--- src/rtl/vga_timing_pattern_gen.sv ---
// VGA timing master with built-in test patterns (bars, checker, ramp, flicker).
// Optional macro VGA_BORDER_EN draws a 1-pixel white frame around the active area.
module vga_timing_pattern_gen #(
  parameter int H_ACTIVE = 640,
  parameter int H_FP     = 16,
  parameter int H_SYNC   = 96,
  parameter int H_BP     = 48,
  parameter int V_ACTIVE = 480,
  parameter int V_FP     = 10,
  parameter int V_SYNC   = 2,
  parameter int V_BP     = 33,
  parameter int HS_POL   = 0,
  parameter int VS_POL   = 0,
  parameter int CW       = 4,
  parameter int CNT_W    = 11
) (
  input  logic             clk_pix,
  input  logic             rst_n,
  input  logic [1:0]       pat_sel,
  output logic             vga_hs,
  output logic             vga_vs,
  output logic             vga_de,
  output logic [CW-1:0]    vga_r,
  output logic [CW-1:0]    vga_g,
  output logic [CW-1:0]    vga_b,
  output logic [CNT_W-1:0] pix_x,
  output logic [CNT_W-1:0] pix_y,
  output logic             line_start,
  output logic             frame_start
);

  localparam int H_TOTAL = H_ACTIVE + H_FP + H_SYNC + H_BP;
  localparam int V_TOTAL = V_ACTIVE + V_FP + V_SYNC + V_BP;
  localparam int BAR_W   = H_ACTIVE / 8;

  localparam logic [CNT_W-1:0] H_LAST  = CNT_W'(H_TOTAL - 1);
  localparam logic [CNT_W-1:0] V_LAST  = CNT_W'(V_TOTAL - 1);
  localparam logic [CNT_W-1:0] H_ACT   = CNT_W'(H_ACTIVE);
  localparam logic [CNT_W-1:0] V_ACT   = CNT_W'(V_ACTIVE);
  localparam logic [CNT_W-1:0] H_ALAST = CNT_W'(H_ACTIVE - 1);
  localparam logic [CNT_W-1:0] V_ALAST = CNT_W'(V_ACTIVE - 1);
  localparam logic [CNT_W-1:0] HS_S    = CNT_W'(H_ACTIVE + H_FP);
  localparam logic [CNT_W-1:0] HS_E    = CNT_W'(H_ACTIVE + H_FP + H_SYNC);
  localparam logic [CNT_W-1:0] VS_S    = CNT_W'(V_ACTIVE + V_FP);
  localparam logic [CNT_W-1:0] VS_E    = CNT_W'(V_ACTIVE + V_FP + V_SYNC);
  localparam logic [CNT_W-1:0] BAR_L   = CNT_W'(BAR_W - 1);
  localparam logic [CNT_W-1:0] ONE     = CNT_W'(1);
  localparam logic             HS_ON   = (HS_POL != 0);
  localparam logic             VS_ON   = (VS_POL != 0);

  logic [CNT_W-1:0] h;
  logic [CNT_W-1:0] v;
  logic [CNT_W-1:0] bar_cnt;
  logic [2:0]       bar;
  logic [1:0]       pat;
  logic             parity;

  logic             h_last;
  logic             v_last;
  logic             de_n;
  logic             hs_n;
  logic             vs_n;
  logic             ls_n;
  logic             fs_n;
  logic [CW-1:0]    r_n;
  logic [CW-1:0]    g_n;
  logic [CW-1:0]    b_n;
  logic [CW-1:0]    full;

  assign h_last = (h == H_LAST);
  assign v_last = (v == V_LAST);
  assign full   = '1;

  always_comb begin
    de_n = (h < H_ACT) && (v < V_ACT);
    hs_n = (h >= HS_S && h < HS_E) ? HS_ON : ~HS_ON;
    vs_n = (v >= VS_S && v < VS_E) ? VS_ON : ~VS_ON;
    ls_n = de_n && (h == '0);
    fs_n = (h == '0) && (v == '0);
    r_n  = '0;
    g_n  = '0;
    b_n  = '0;
    case (pat)
      2'd0: begin
        r_n = bar[1] ? '0 : full;
        g_n = bar[2] ? '0 : full;
        b_n = bar[0] ? '0 : full;
      end
      2'd1: begin
        r_n = (h[5] ^ v[5]) ? full : '0;
        g_n = r_n;
        b_n = r_n;
      end
      2'd2: begin
        r_n = h[CW+3:4];
        g_n = h[CW+3:4];
        b_n = h[CW+3:4];
      end
      default: begin
        r_n = parity ? '0 : full;
        g_n = r_n;
        b_n = r_n;
      end
    endcase
`ifdef VGA_BORDER_EN
    if (h == '0 || h == H_ALAST || v == '0 || v == V_ALAST) begin
      r_n = full;
      g_n = full;
      b_n = full;
    end
`endif
    if (!de_n) begin
      r_n = '0;
      g_n = '0;
      b_n = '0;
    end
  end

  // bar index follows h via a reloading sub-counter instead of a divide
  always_ff @(posedge clk_pix) begin
    if (!rst_n) begin
      h           <= '0;
      v           <= '0;
      bar_cnt     <= '0;
      bar         <= '0;
      pat         <= '0;
      parity      <= 1'b0;
      vga_hs      <= ~HS_ON;
      vga_vs      <= ~VS_ON;
      vga_de      <= 1'b0;
      vga_r       <= '0;
      vga_g       <= '0;
      vga_b       <= '0;
      pix_x       <= '0;
      pix_y       <= '0;
      line_start  <= 1'b0;
      frame_start <= 1'b0;
    end else begin
      if (h_last) begin
        h       <= '0;
        bar_cnt <= '0;
        bar     <= '0;
        v       <= v_last ? '0 : v + ONE;
        if (v_last) begin
          pat    <= pat_sel;
          parity <= ~parity;
        end
      end else begin
        h <= h + ONE;
        if (bar_cnt == BAR_L) begin
          bar_cnt <= '0;
          bar     <= bar + 3'd1;
        end else begin
          bar_cnt <= bar_cnt + ONE;
        end
      end
      vga_hs      <= hs_n;
      vga_vs      <= vs_n;
      vga_de      <= de_n;
      vga_r       <= r_n;
      vga_g       <= g_n;
      vga_b       <= b_n;
      pix_x       <= h;
      pix_y       <= v;
      line_start  <= ls_n;
      frame_start <= fs_n;
    end
  end

endmodule

--- config.mk ---
export PLATFORM = asap7
export DESIGN_NAME = vga_timing_pattern_gen
export DESIGN_NICKNAME = d
export VERILOG_FILES = /design/src/rtl/vga_timing_pattern_gen.sv
export SDC_FILE = /design/constraint.sdc
export NUM_CORES = 1
export LEC_CHECK = 0
export BUFFER_PORTS_ARGS = -buffer_cell BUFx2_ASAP7_75t_R
export CAP_MARGIN = 20
export CORE_ASPECT_RATIO = 0.7
export CORE_MARGIN = 1
export CORE_UTILIZATION = 45
export CORNER = TC
export CTS_CLUSTER_DIAMETER = 8
export DETAILED_ROUTE_END_ITERATION = 12
export GPL_ROUTABILITY_DRIVEN = 0
export GPL_TIMING_DRIVEN = 0
export PLACE_DENSITY_LB_ADDON = 0.15
export SLEW_MARGIN = 20
export SYNTH_ARGS = -nofsm -noshare
export SYNTH_HDL_FRONTEND = slang
export SYNTH_SLANG_ARGS = --single-unit
--- constraint.sdc ---
# times in ps, capacitances in fF
create_clock -name clk_pix -period 410 [get_ports clk_pix]
set_input_delay 102.5 -clock clk_pix [delete_from_list [all_inputs] [get_ports clk_pix]]
set_output_delay 102.5 -clock clk_pix [all_outputs]
set_load 5 [all_outputs]
==> results.toml, run 1 <==
[status]
outcome = "complete, no violations"

[die]
top_level_ports = 43
die_height_um = 10.6
fp-row-count = 31
initial_core_util_pct = 46.4
die_area_um2 = 151
floorplan.die.width_um = 14.3
core_area_um2 = 102

[hold_path]
worst_hold_startpoint = "rst_n"
hold-path-endpoint = "pix_y[10]"
worstHoldPathType = "in -> reg"
worstHoldPathCells = 2

[synthesis]
synth_nets = 364
synth-warning-count = 1
post_synth_instance_area_um2 = 47.4
synth_sequential_area_ratio_pct = 48.0
synth_cell_type_count = 27
syn_inst_count = 360
yosys_register_bits = 78
synth_area_per_cell_um2 = 0.132

[pwr]
comb_power_share_pct = 6.1
power_density_nw_per_um2 = 7890
clock_power_share_pct = 40.4
total_switching_power_uw = 97.0
cell_internal_pwr_uw = 333
irDropWorstVdd_mv = 2.23
leakagePower_uw = 0.0525
power.share.sequential_pct = 53.5
swShare_pct = 22.6

[setup_path]
worstPathArrival_ps = 363
crit_type = "reg -> reg"
number_of_cells_on_the_worst_reg_to_reg_path = 7
reg2reg_slack_ps = 97
cp-end-kind = "register"
path_max_fanout = 10
required_ps = 461
cp-start-kind = "register"
r2r_end = "v[3]"
rr_startpoint = "h[4]"

[drt]
initialDrtViolationCount = 57
routed_wire_length_per_instance_um = 1.58
drt.antenna.violating_nets = 0
route.detailed.drc = 0
routed_via_density = 6.30
wl_um = 759
drt-pass1-iter-count = 3
via_count = 3024

[cts]
clk_latency_ps = 64
clockBufferDepth = 2
post_cts_hold_buffer_count = 0
clkTransAtPathRegs_ps = 25
cts_setup_buffers = 0
cts_htree_levels = 3
cts-buffers-inserted = 9
clkSinkCount = 78
clock_root_buffer_master = "BUFx4"
post_cts_resize_count = 0
cts_tree = "built"

[layout]
post_layout_net_count = 417
syn2layout_area_growth_pct = 14.8
mostFrequentLayoutCell = "DFFHQNx1"
multi_input_area_um2 = 20.0
seq_area_um2 = 22.7
final_design_area_no_fill_um2 = 54.4
fillerInstances = 537
layout.cells.most_common_list = "DFFHQNx1 (78), INVx1 (66), BUFx2 (60), AND2x2 (28), AND3x1 (21)"
layout-drive-gt1-share_pct = 36.8
diodes = 0

[placed_design]
place.port_buffers = 42
place_area_um2 = 52.3
place_hpwl_um = 565
placement.setup.worst_slack_ps = 100

[grt]
globalRouteOverflowTotal = 0
grt_start_max_net_pins = 14
grt_pass1_wl_mm = 1.26
grt_pass1_vias = 2769
grtUsageTotal_pct = 6.46

[timing]
timing.final.ws_setup_ps = 97.2
finalHoldViolCount = 0
relSlewSlack_pct = 74.0
setup_repair_after_global_routing_missed_its_margin = "false"
fin_worst_skew_ps = 4.31
fmax_ghz = 3.20
final.min_clock_period_ps = 313
worst_pin_slew_ps = 83.2
fin_crit_sh_pct = 76.3
final.setup.tns_ps = 0
final-max-slew-violation-count = 0
setup_viol = 0

[flow_run]
maxCapViolCount = 0
-- power groups by stage --
stage | combinational [µW] | sequential [µW] | clock (µW)
2_1_floorplan | 20.5 | 239 | 0
3_3_place_gp | 26.4 | 239 | 0
4_1_cts | 26.5 | 230 | 176
3_5_place_dp | 26.5 | 239 | 0
6_report | 26.2 | 230 | 174
5_1_grt | 27.6 | 230 | 182
-- critical path, stage by stage (launching register included) --
cell and delay, ps:
DFFHQNx1 74, OR5x1 54, BUFx3 28, OR4x1 41, BUFx6f 24, BUFx4f 28
OAI21x1 16, AND4x1 32
-- registers in the layout, indices dropped and copies added, names as in the netlist, 2 cells and up --
signal,cells
vga_r,4
bar_cnt,11
pix_x,11
vga_g,4
pix_y,11
v,11
bar,3
vga_b,4
h,11
pat,2
-- routing by layer --
metal,global-route usage [%],wire [µm],vias to the layer above
M1,-,-,1273
M2,15.2,342,1576
M3,11.4,327,143
M4,2.93,63,32
M5,2.14,25,0
M6,0,0,0
M7,0,0,-
-- worst max path at each step --
| stage | slack, ps | endpoint | cells after the start | start |
|---|---|---|---|---|
| CTS | 99 | v[3] | 7 | h[4] |
| global route | 88 | v[3] | 7 | h[4] |
| finish | 97 | v[3] | 7 | h[4] |
| floorplan | 117 | v[2] | 7 | h[4] |
| detailed placement | 100 | v[3] | 7 | h[4] |
| global placement | 100 | v[3] | 7 | h[4] |
-- synthesized netlist by cell type --
cell type / instances / share of area (%)
OAI21x1: 15 / 3.7
AND3x1: 21 / 3.9
INVx1: 66 / 6.1
BUFx4f: 1 / 0.25
OR3x1: 15 / 2.8
DFFHQNx1: 78 / 48
OA21x2: 16 / 3.4
AND5x1: 4 / 0.98
OA31x2: 1 / 0.46
OA211x2: 4 / 0.98
AND2x4: 5 / 1.5
NAND2x1: 13 / 2.4
AND2x2: 28 / 5.2
XNOR2x2: 6 / 2.0
OR4x1: 13 / 2.8
AO21x1: 9 / 1.7
OR5x1: 6 / 1.5
BUFx3: 1 / 0.18
AND4x1: 11 / 2.4
NOR3x1: 2 / 0.68
XOR2x2: 5 / 1.7
NAND3x1: 2 / 0.68
AND3x2: 3 / 0.65
BUFx6f: 2 / 0.62
NOR2x1: 9 / 1.7
OR2x2: 7 / 1.3
BUFx2: 17 / 2.6
-- logic make-up after synthesis --
logic type,Yosys count,share of synthesized area [%]
simple gates,139,28.3
buf+inv,87,9.75
flops,78,48.0
xor+xnor,11,3.72
compound gates,45,10.2
-- cell type report --
type	count	share of cell area (%)
tap	62	3.32
multi-input combinational	195	36.8
clock inverter	2	0.375
sequential	78	41.8
timing repair buffer	42	5.62
inverter	66	5.30
clock buffer	14	3.59
buffer	21	3.19
-- stage by stage --
step	hold WS (ps)	cells	util (%)	total power, µW
after detailed placement	67.8	464	51.2	266
after floorplan	62.1	360	-	259
final	65.4	480	53.3	430
after global routing	63.0	480	53.3	440
after global placement	67.6	464	51.2	266
after CTS	64.4	480	53.3	433
Power figures use the tool's default switching activity.
==> inputs of run 2 (changes only) <==
- ABC_AREA: default -> 1
- clock period: 410 -> 290 ps (I/O delays scaled with it)
==> run 2 against run 1 <==
  * Cell area is 11% higher
  * Synthesized area increased by 12%
  * Clock-buffer cell count is the same
  * Sequential power up 41%
  * Flip-flop and latch count is the same
  * Hold slack worse by 38 ps
  * Worst setup slack got worse by 81 ps
  * Via count rose by 2.2%
  * Combinational power up 38%
==> results.toml, run 2 <==
[layout]
diodes = 0
post_layout_net_count = 469
layout.cells.most_common_list = "NOR2x1 (92), DFFHQNx1 (78), INVx1 (69), BUFx2 (45), NAND2x1 (40)"
mostFrequentLayoutCell = "NOR2x1"
layout-drive-gt1-share_pct = 22.6
final-instance-count-excl-fill = 536
syn2layout_area_growth_pct = 13.5

[cts]
clkSinkCount = 78
clock_root_buffer_master = "BUFx4"
cts_tree = "built"
cts_setup_buffers = 0
clockBufferDepth = 2
clk_latency_ps = 64
cts-buffers-inserted = 9
clkTransAtPathRegs_ps = 24
post_cts_resize_count = 0
cts_htree_levels = 3
post_cts_hold_buffer_count = 0

[timing]
worst_pin_slew_ps = 69.8
final-max-slew-violation-count = 0
final.min_clock_period_ps = 274
relSlewSlack_pct = 78.2
fin_crit_sh_pct = 94.4
final.setup.tns_ps = 0
fin_worst_skew_ps = 4.37
setup_viol = 0
finalHoldViolCount = 0
fmax_ghz = 3.65
setup_repair_after_global_routing_missed_its_margin = "false"

[setup_path]
path_max_fanout = 10
required_ps = 341
crit_top_cell = "NOR2x1"
cp-start-kind = "register"
worstPathArrival_ps = 324
timing.critical_path.slowest_cell_delay_ps = 79
crit_path_cell_trace = "NOR2x2 -> NAND2x2 -> NOR2x1 -> INVx2 -> AND3x4 -> INVx4 -> BUFx6f -> NOR2x1"
cp-end-kind = "register"
crit_type = "reg -> reg"
critical-path-slowest-cell = "DFFHQNx1"

[hold_path]
worstHoldPathType = "in -> reg"

[synthesis]
yosys-top-cells-count = "NOR2x1 (92), DFFHQNx1 (78), INVx1 (69)"
predominant_post_synthesis_flop_cell = "DFFHQNx1"
yosys_register_bits = 78
top_post_synthesis_cells_by_area = "DFFHQNx1 (43%), NOR2x1 (15%), NAND2x1 (6.6%), INVx1 (5.7%), NAND3x1 (4.2%)"
share_of_flip_flops_with_an_asynchronous_set_or_reset_after_synthesis_pct = 0
yosysTopAreaCellShare_pct = 42.7
synth_cell_type_count = 26
yosys.cell_count.top_type = "NOR2x1"
synth_sequential_area_ratio_pct = 42.7
synth_nets = 417
syn_inst_count = 413
synth_area_per_cell_um2 = 0.129
synth_top_cell_by_area = "DFFHQNx1"
synth-warning-count = 1
post_synth_instance_area_um2 = 53.3

[die]
fp-row-count = 33
core_area_um2 = 115
top_level_ports = 43
die_area_um2 = 167
die_height_um = 11.1
initial_core_util_pct = 46.2
floorplan.die.width_um = 15.0

[drt]
initialDrtViolationCount = 46
routed_wire_length_per_instance_um = 1.52
routed_via_density = 5.76
route.detailed.drc = 0
drt.antenna.violating_nets = 0
drt-pass1-iter-count = 3
wl_um = 817
via_count = 3090

[placed_design]
place_hpwl_um = 640
placed_cells_incl_taps = 520
place.port_buffers = 41

[pwr]
leakagePower_uw = 0.0536
power_density_nw_per_um2 = 10200
irDropWorstVdd_mv = 3.20

[grt]
grtUsageTotal_pct = 6.45
globalRouteOverflowTotal = 0
grt_start_max_net_pins = 14
grt_pass1_vias = 2976
grt_pass1_wl_mm = 1.39

[status]
outcome = "complete, no violations"

[flow_run]
maxCapViolCount = 0
## run 2: layer usage
layer  GRT usage [%]  part of all wire [%]  wire length (µm)
M7                 0                     0                 0
M5              1.78                   2.3                19
M3              11.0                    42               346
M6                 0                     0                 0
M4              2.74                   8.1                66
M2              16.2                    47               385
## run 2: worst paths after layout
path	start	end	slack [ps]	depth (start not counted)
worst max-delay path	v[6]	vga_r[2]	16	8
worst min-delay path	rst_n	h[3]	27	2
worst max register to register	v[6]	vga_r[2]	16	8
worst min register to register	v[10]	pix_y[10]	65	1
## run 2: power breakdown
part	internal, µW	total, µW	switching (µW)	leakage [µW]
Clock	143	255	112	0.00305
Sequential	321	325	3.93	0.0173
Combinational	12.6	36.1	23.5	0.0333
## run 2: cells by family after synthesis
family,share of synthesized area (%)
simple gates,36.5
compound gates,8.15
buf+inv,8.12
xor+xnor,4.51
flops,42.7
## run 2: final cells by class
| class | count | area, µm² |
|---|---|---|
| sequential | 78 | 22.7 |
| inverter | 74 | 3.34 |
| tap | 66 | 1.92 |
| clock buffer | 14 | 2.08 |
| fill | 608 | 55.0 |
| clock inverter | 2 | 0.175 |
| multi-input combinational | 251 | 26.2 |
| timing repair buffer | 41 | 2.99 |
| buffer | 10 | 0.991 |
## run 2: metrics by stage
step / util (%) / worst slack, ps / hold WS, ps / instance area, µm² / total power (µW)
4_1_cts: 52.4 / 15.0 / 25.0 / 60.5 / 621
3_3_place_gp: 50.4 / 15.3 / 65.2 / 58.2 / 374
5_1_grt: 52.4 / 3.30 / 24.9 / 60.5 / 631
3_5_place_dp: 50.4 / 12.9 / 64.9 / 58.2 / 374
2_1_floorplan: - / 36.2 / 61.1 / 53.3 / 366
6_report: 52.4 / 16.3 / 27.4 / 60.5 / 616
## run 2: critical path, delay by kind of cell, from the launching register on
kind	cells	cell delay (ps)
AND/OR/NAND/NOR	5	126
flip-flops	1	79
buffers and inverters	3	52
==> inputs of run 3 (changes only) <==
- CORE_UTILIZATION: 45 -> 49
==> run 3 against run 2 <==
  * Global-route usage up 0.39 points
  * Sequential share of layout area up 0.52 points
  * Clock power down 27%
  * Clock-buffer cell count down 1
  * Hold slack about the same
  * Combinational power about the same
  * Worst setup slack worse by 2.9 ps
  * Via count up 1.1%
  * Fmax down 1.0%
  * Highest routed layer unchanged
==> results.toml, run 3 (synthesis gave the netlist of run 2 again) <==
[status]
outcome = "complete, no violations"

[setup_path]
required_ps = 340
cp_num_cells = 6
timing.critical_path.slowest_cell_delay_ps = 69
crit_type = "reg -> reg"
cp-start-kind = "register"
critical-path-slowest-cell = "DFFHQNx1"
path_max_fanout = 9
cp-end-kind = "register"
number_of_cells_on_the_worst_reg_to_reg_path = 6
crit_top_cell = "NAND2x2"
worstPathArrival_ps = 326
crit_path_cell_trace = "NOR2x2 -> NAND2x2 -> INVx1 -> NAND3x1 -> NAND2x2 -> AOI21x1"
critical_path_buffers_and_inverters = 1
gate_family_responsible_for_the_most_delay_along_the_worst_path = "simple AND/OR/NAND/NOR gates"

[layout]
diodes = 0
syn2layout_area_growth_pct = 12.0
layout-drive-gt1-share_pct = 22.8
mostFrequentLayoutCell = "NOR2x1"
layout.cells.most_common_list = "NOR2x1 (92), DFFHQNx1 (77), INVx1 (69), BUFx2 (47), NAND2x1 (40)"
post_layout_net_count = 469

[die]
die_area_um2 = 155
top_level_ports = 43
core_area_um2 = 107
floorplan.die.width_um = 14.5
die_height_um = 10.7
fp-row-count = 32
initial_core_util_pct = 49.7

[timing]
relSlewSlack_pct = 77.0
setup_repair_after_global_routing_missed_its_margin = "false"
fin_worst_skew_ps = 4.01
final.min_clock_period_ps = 277
setup_viol = 0
finalHoldViolCount = 0
fin_crit_sh_pct = 95.4
worst_pin_slew_ps = 73.6
fmax_ghz = 3.62
final-max-slew-violation-count = 0
final.setup.tns_ps = 0

[cts]
clock_root_buffer_master = "BUFx4"
clk_latency_ps = 63
clockBufferDepth = 2
cts_tree = "built"
post_cts_hold_buffer_count = 0
clkTransAtPathRegs_ps = 23
cts-buffers-inserted = 9
clkSinkCount = 78
cts_htree_levels = 3

[grt]
grt_pass1_vias = 2963
grt_start_max_net_pins = 13
grtUsageTotal_pct = 6.84
grt_pass1_wl_mm = 1.33
globalRouteOverflowTotal = 0

[drt]
drt-pass1-iter-count = 2
initialDrtViolationCount = 41
wl_m2_um = 386
wl_um = 811
via_count = 3123
route.detailed.drc = 0
m4WireLength_um = 63
routed_via_density = 5.85
drt.antenna.violating_nets = 0
routed_wire_length_per_instance_um = 1.52
wl_m3_um = 334

[hold_path]
worstHoldPathType = "in -> reg"
worstHoldPathCells = 3

[placed_design]
place.port_buffers = 41
place_hpwl_um = 644

[flow_run]
maxCapViolCount = 0

[pwr]
power_density_nw_per_um2 = 9150
irDropWorstVdd_mv = 2.52
fin_total_pwr_uw = 546
leakagePower_uw = 0.0523
-- run 3: routing by layer --
layer | global-route usage, % | part of all wire [%] | vias up
M6 | 0 | 0 | 0
M7 | 0 | 0 | -
M5 | 2.33 | 3.3 | 0
M3 | 11.6 | 41 | 107
M1 | - | - | 1355
M2 | 16.8 | 48 | 1631
M4 | 3.04 | 7.8 | 30
-- run 3: final cells by class --
cell class | instances | area (µm²)
timing repair buffer | 41 | 2.99
fill | 583 | 47.6
multi-input combinational | 251 | 26.2
tap | 64 | 1.87
buffer | 10 | 0.991
inverter | 74 | 3.34
sequential | 78 | 22.8
clock inverter | 3 | 0.219
clock buffer | 13 | 1.30
-- run 3: worst reg2reg max path: cells and delay by family, from the launching register on --
family                 cells  stage delay (ps)
flip-flops                 1               69
AO/OA/AOI/OAI              1               23
buffers and inverters      1               33
AND/OR/NAND/NOR            4              140
-- run 3: worst paths after layout --
check | slack, ps | to | from
max | 13 | bar_cnt[9] | bar_cnt[0]
min | 27 | v[8] | rst_n
max reg2reg | 13 | bar_cnt[9] | bar_cnt[0]
min reg2reg | 63 | pix_y[2] | v[2]
-- run 3: where the power goes --
| group | switching (µW) | internal (µW) |
|---|---|---|
| sequential | 3.89 | 321 |
| combinational | 23.5 | 12.6 |
| clock | 106 | 79.2 |
-- run 3: what timing repair did --
item,4_1_cts,5_1_grt
setup endpoints to repair,0,9
setup buffers,0,0
resized for setup,0,1
-- run 3: per-stage QoR --
stage | instance area (µm²) | utilization [%] | worst slack [ps] | hold WS, ps | std cells
after floorplan | 53.3 | - | 36.2 | 61.1 | 413
after global placement | 58.2 | 54.2 | 13.6 | 65.1 | 518
after detailed placement | 58.2 | 54.2 | 12.3 | 65.6 | 518
after CTS | 59.7 | 55.6 | 12.7 | 24.6 | 534
after global routing | 59.7 | 55.6 | 2.58 | 23.5 | 534
final | 59.7 | 55.6 | 13.4 | 27.4 | 534
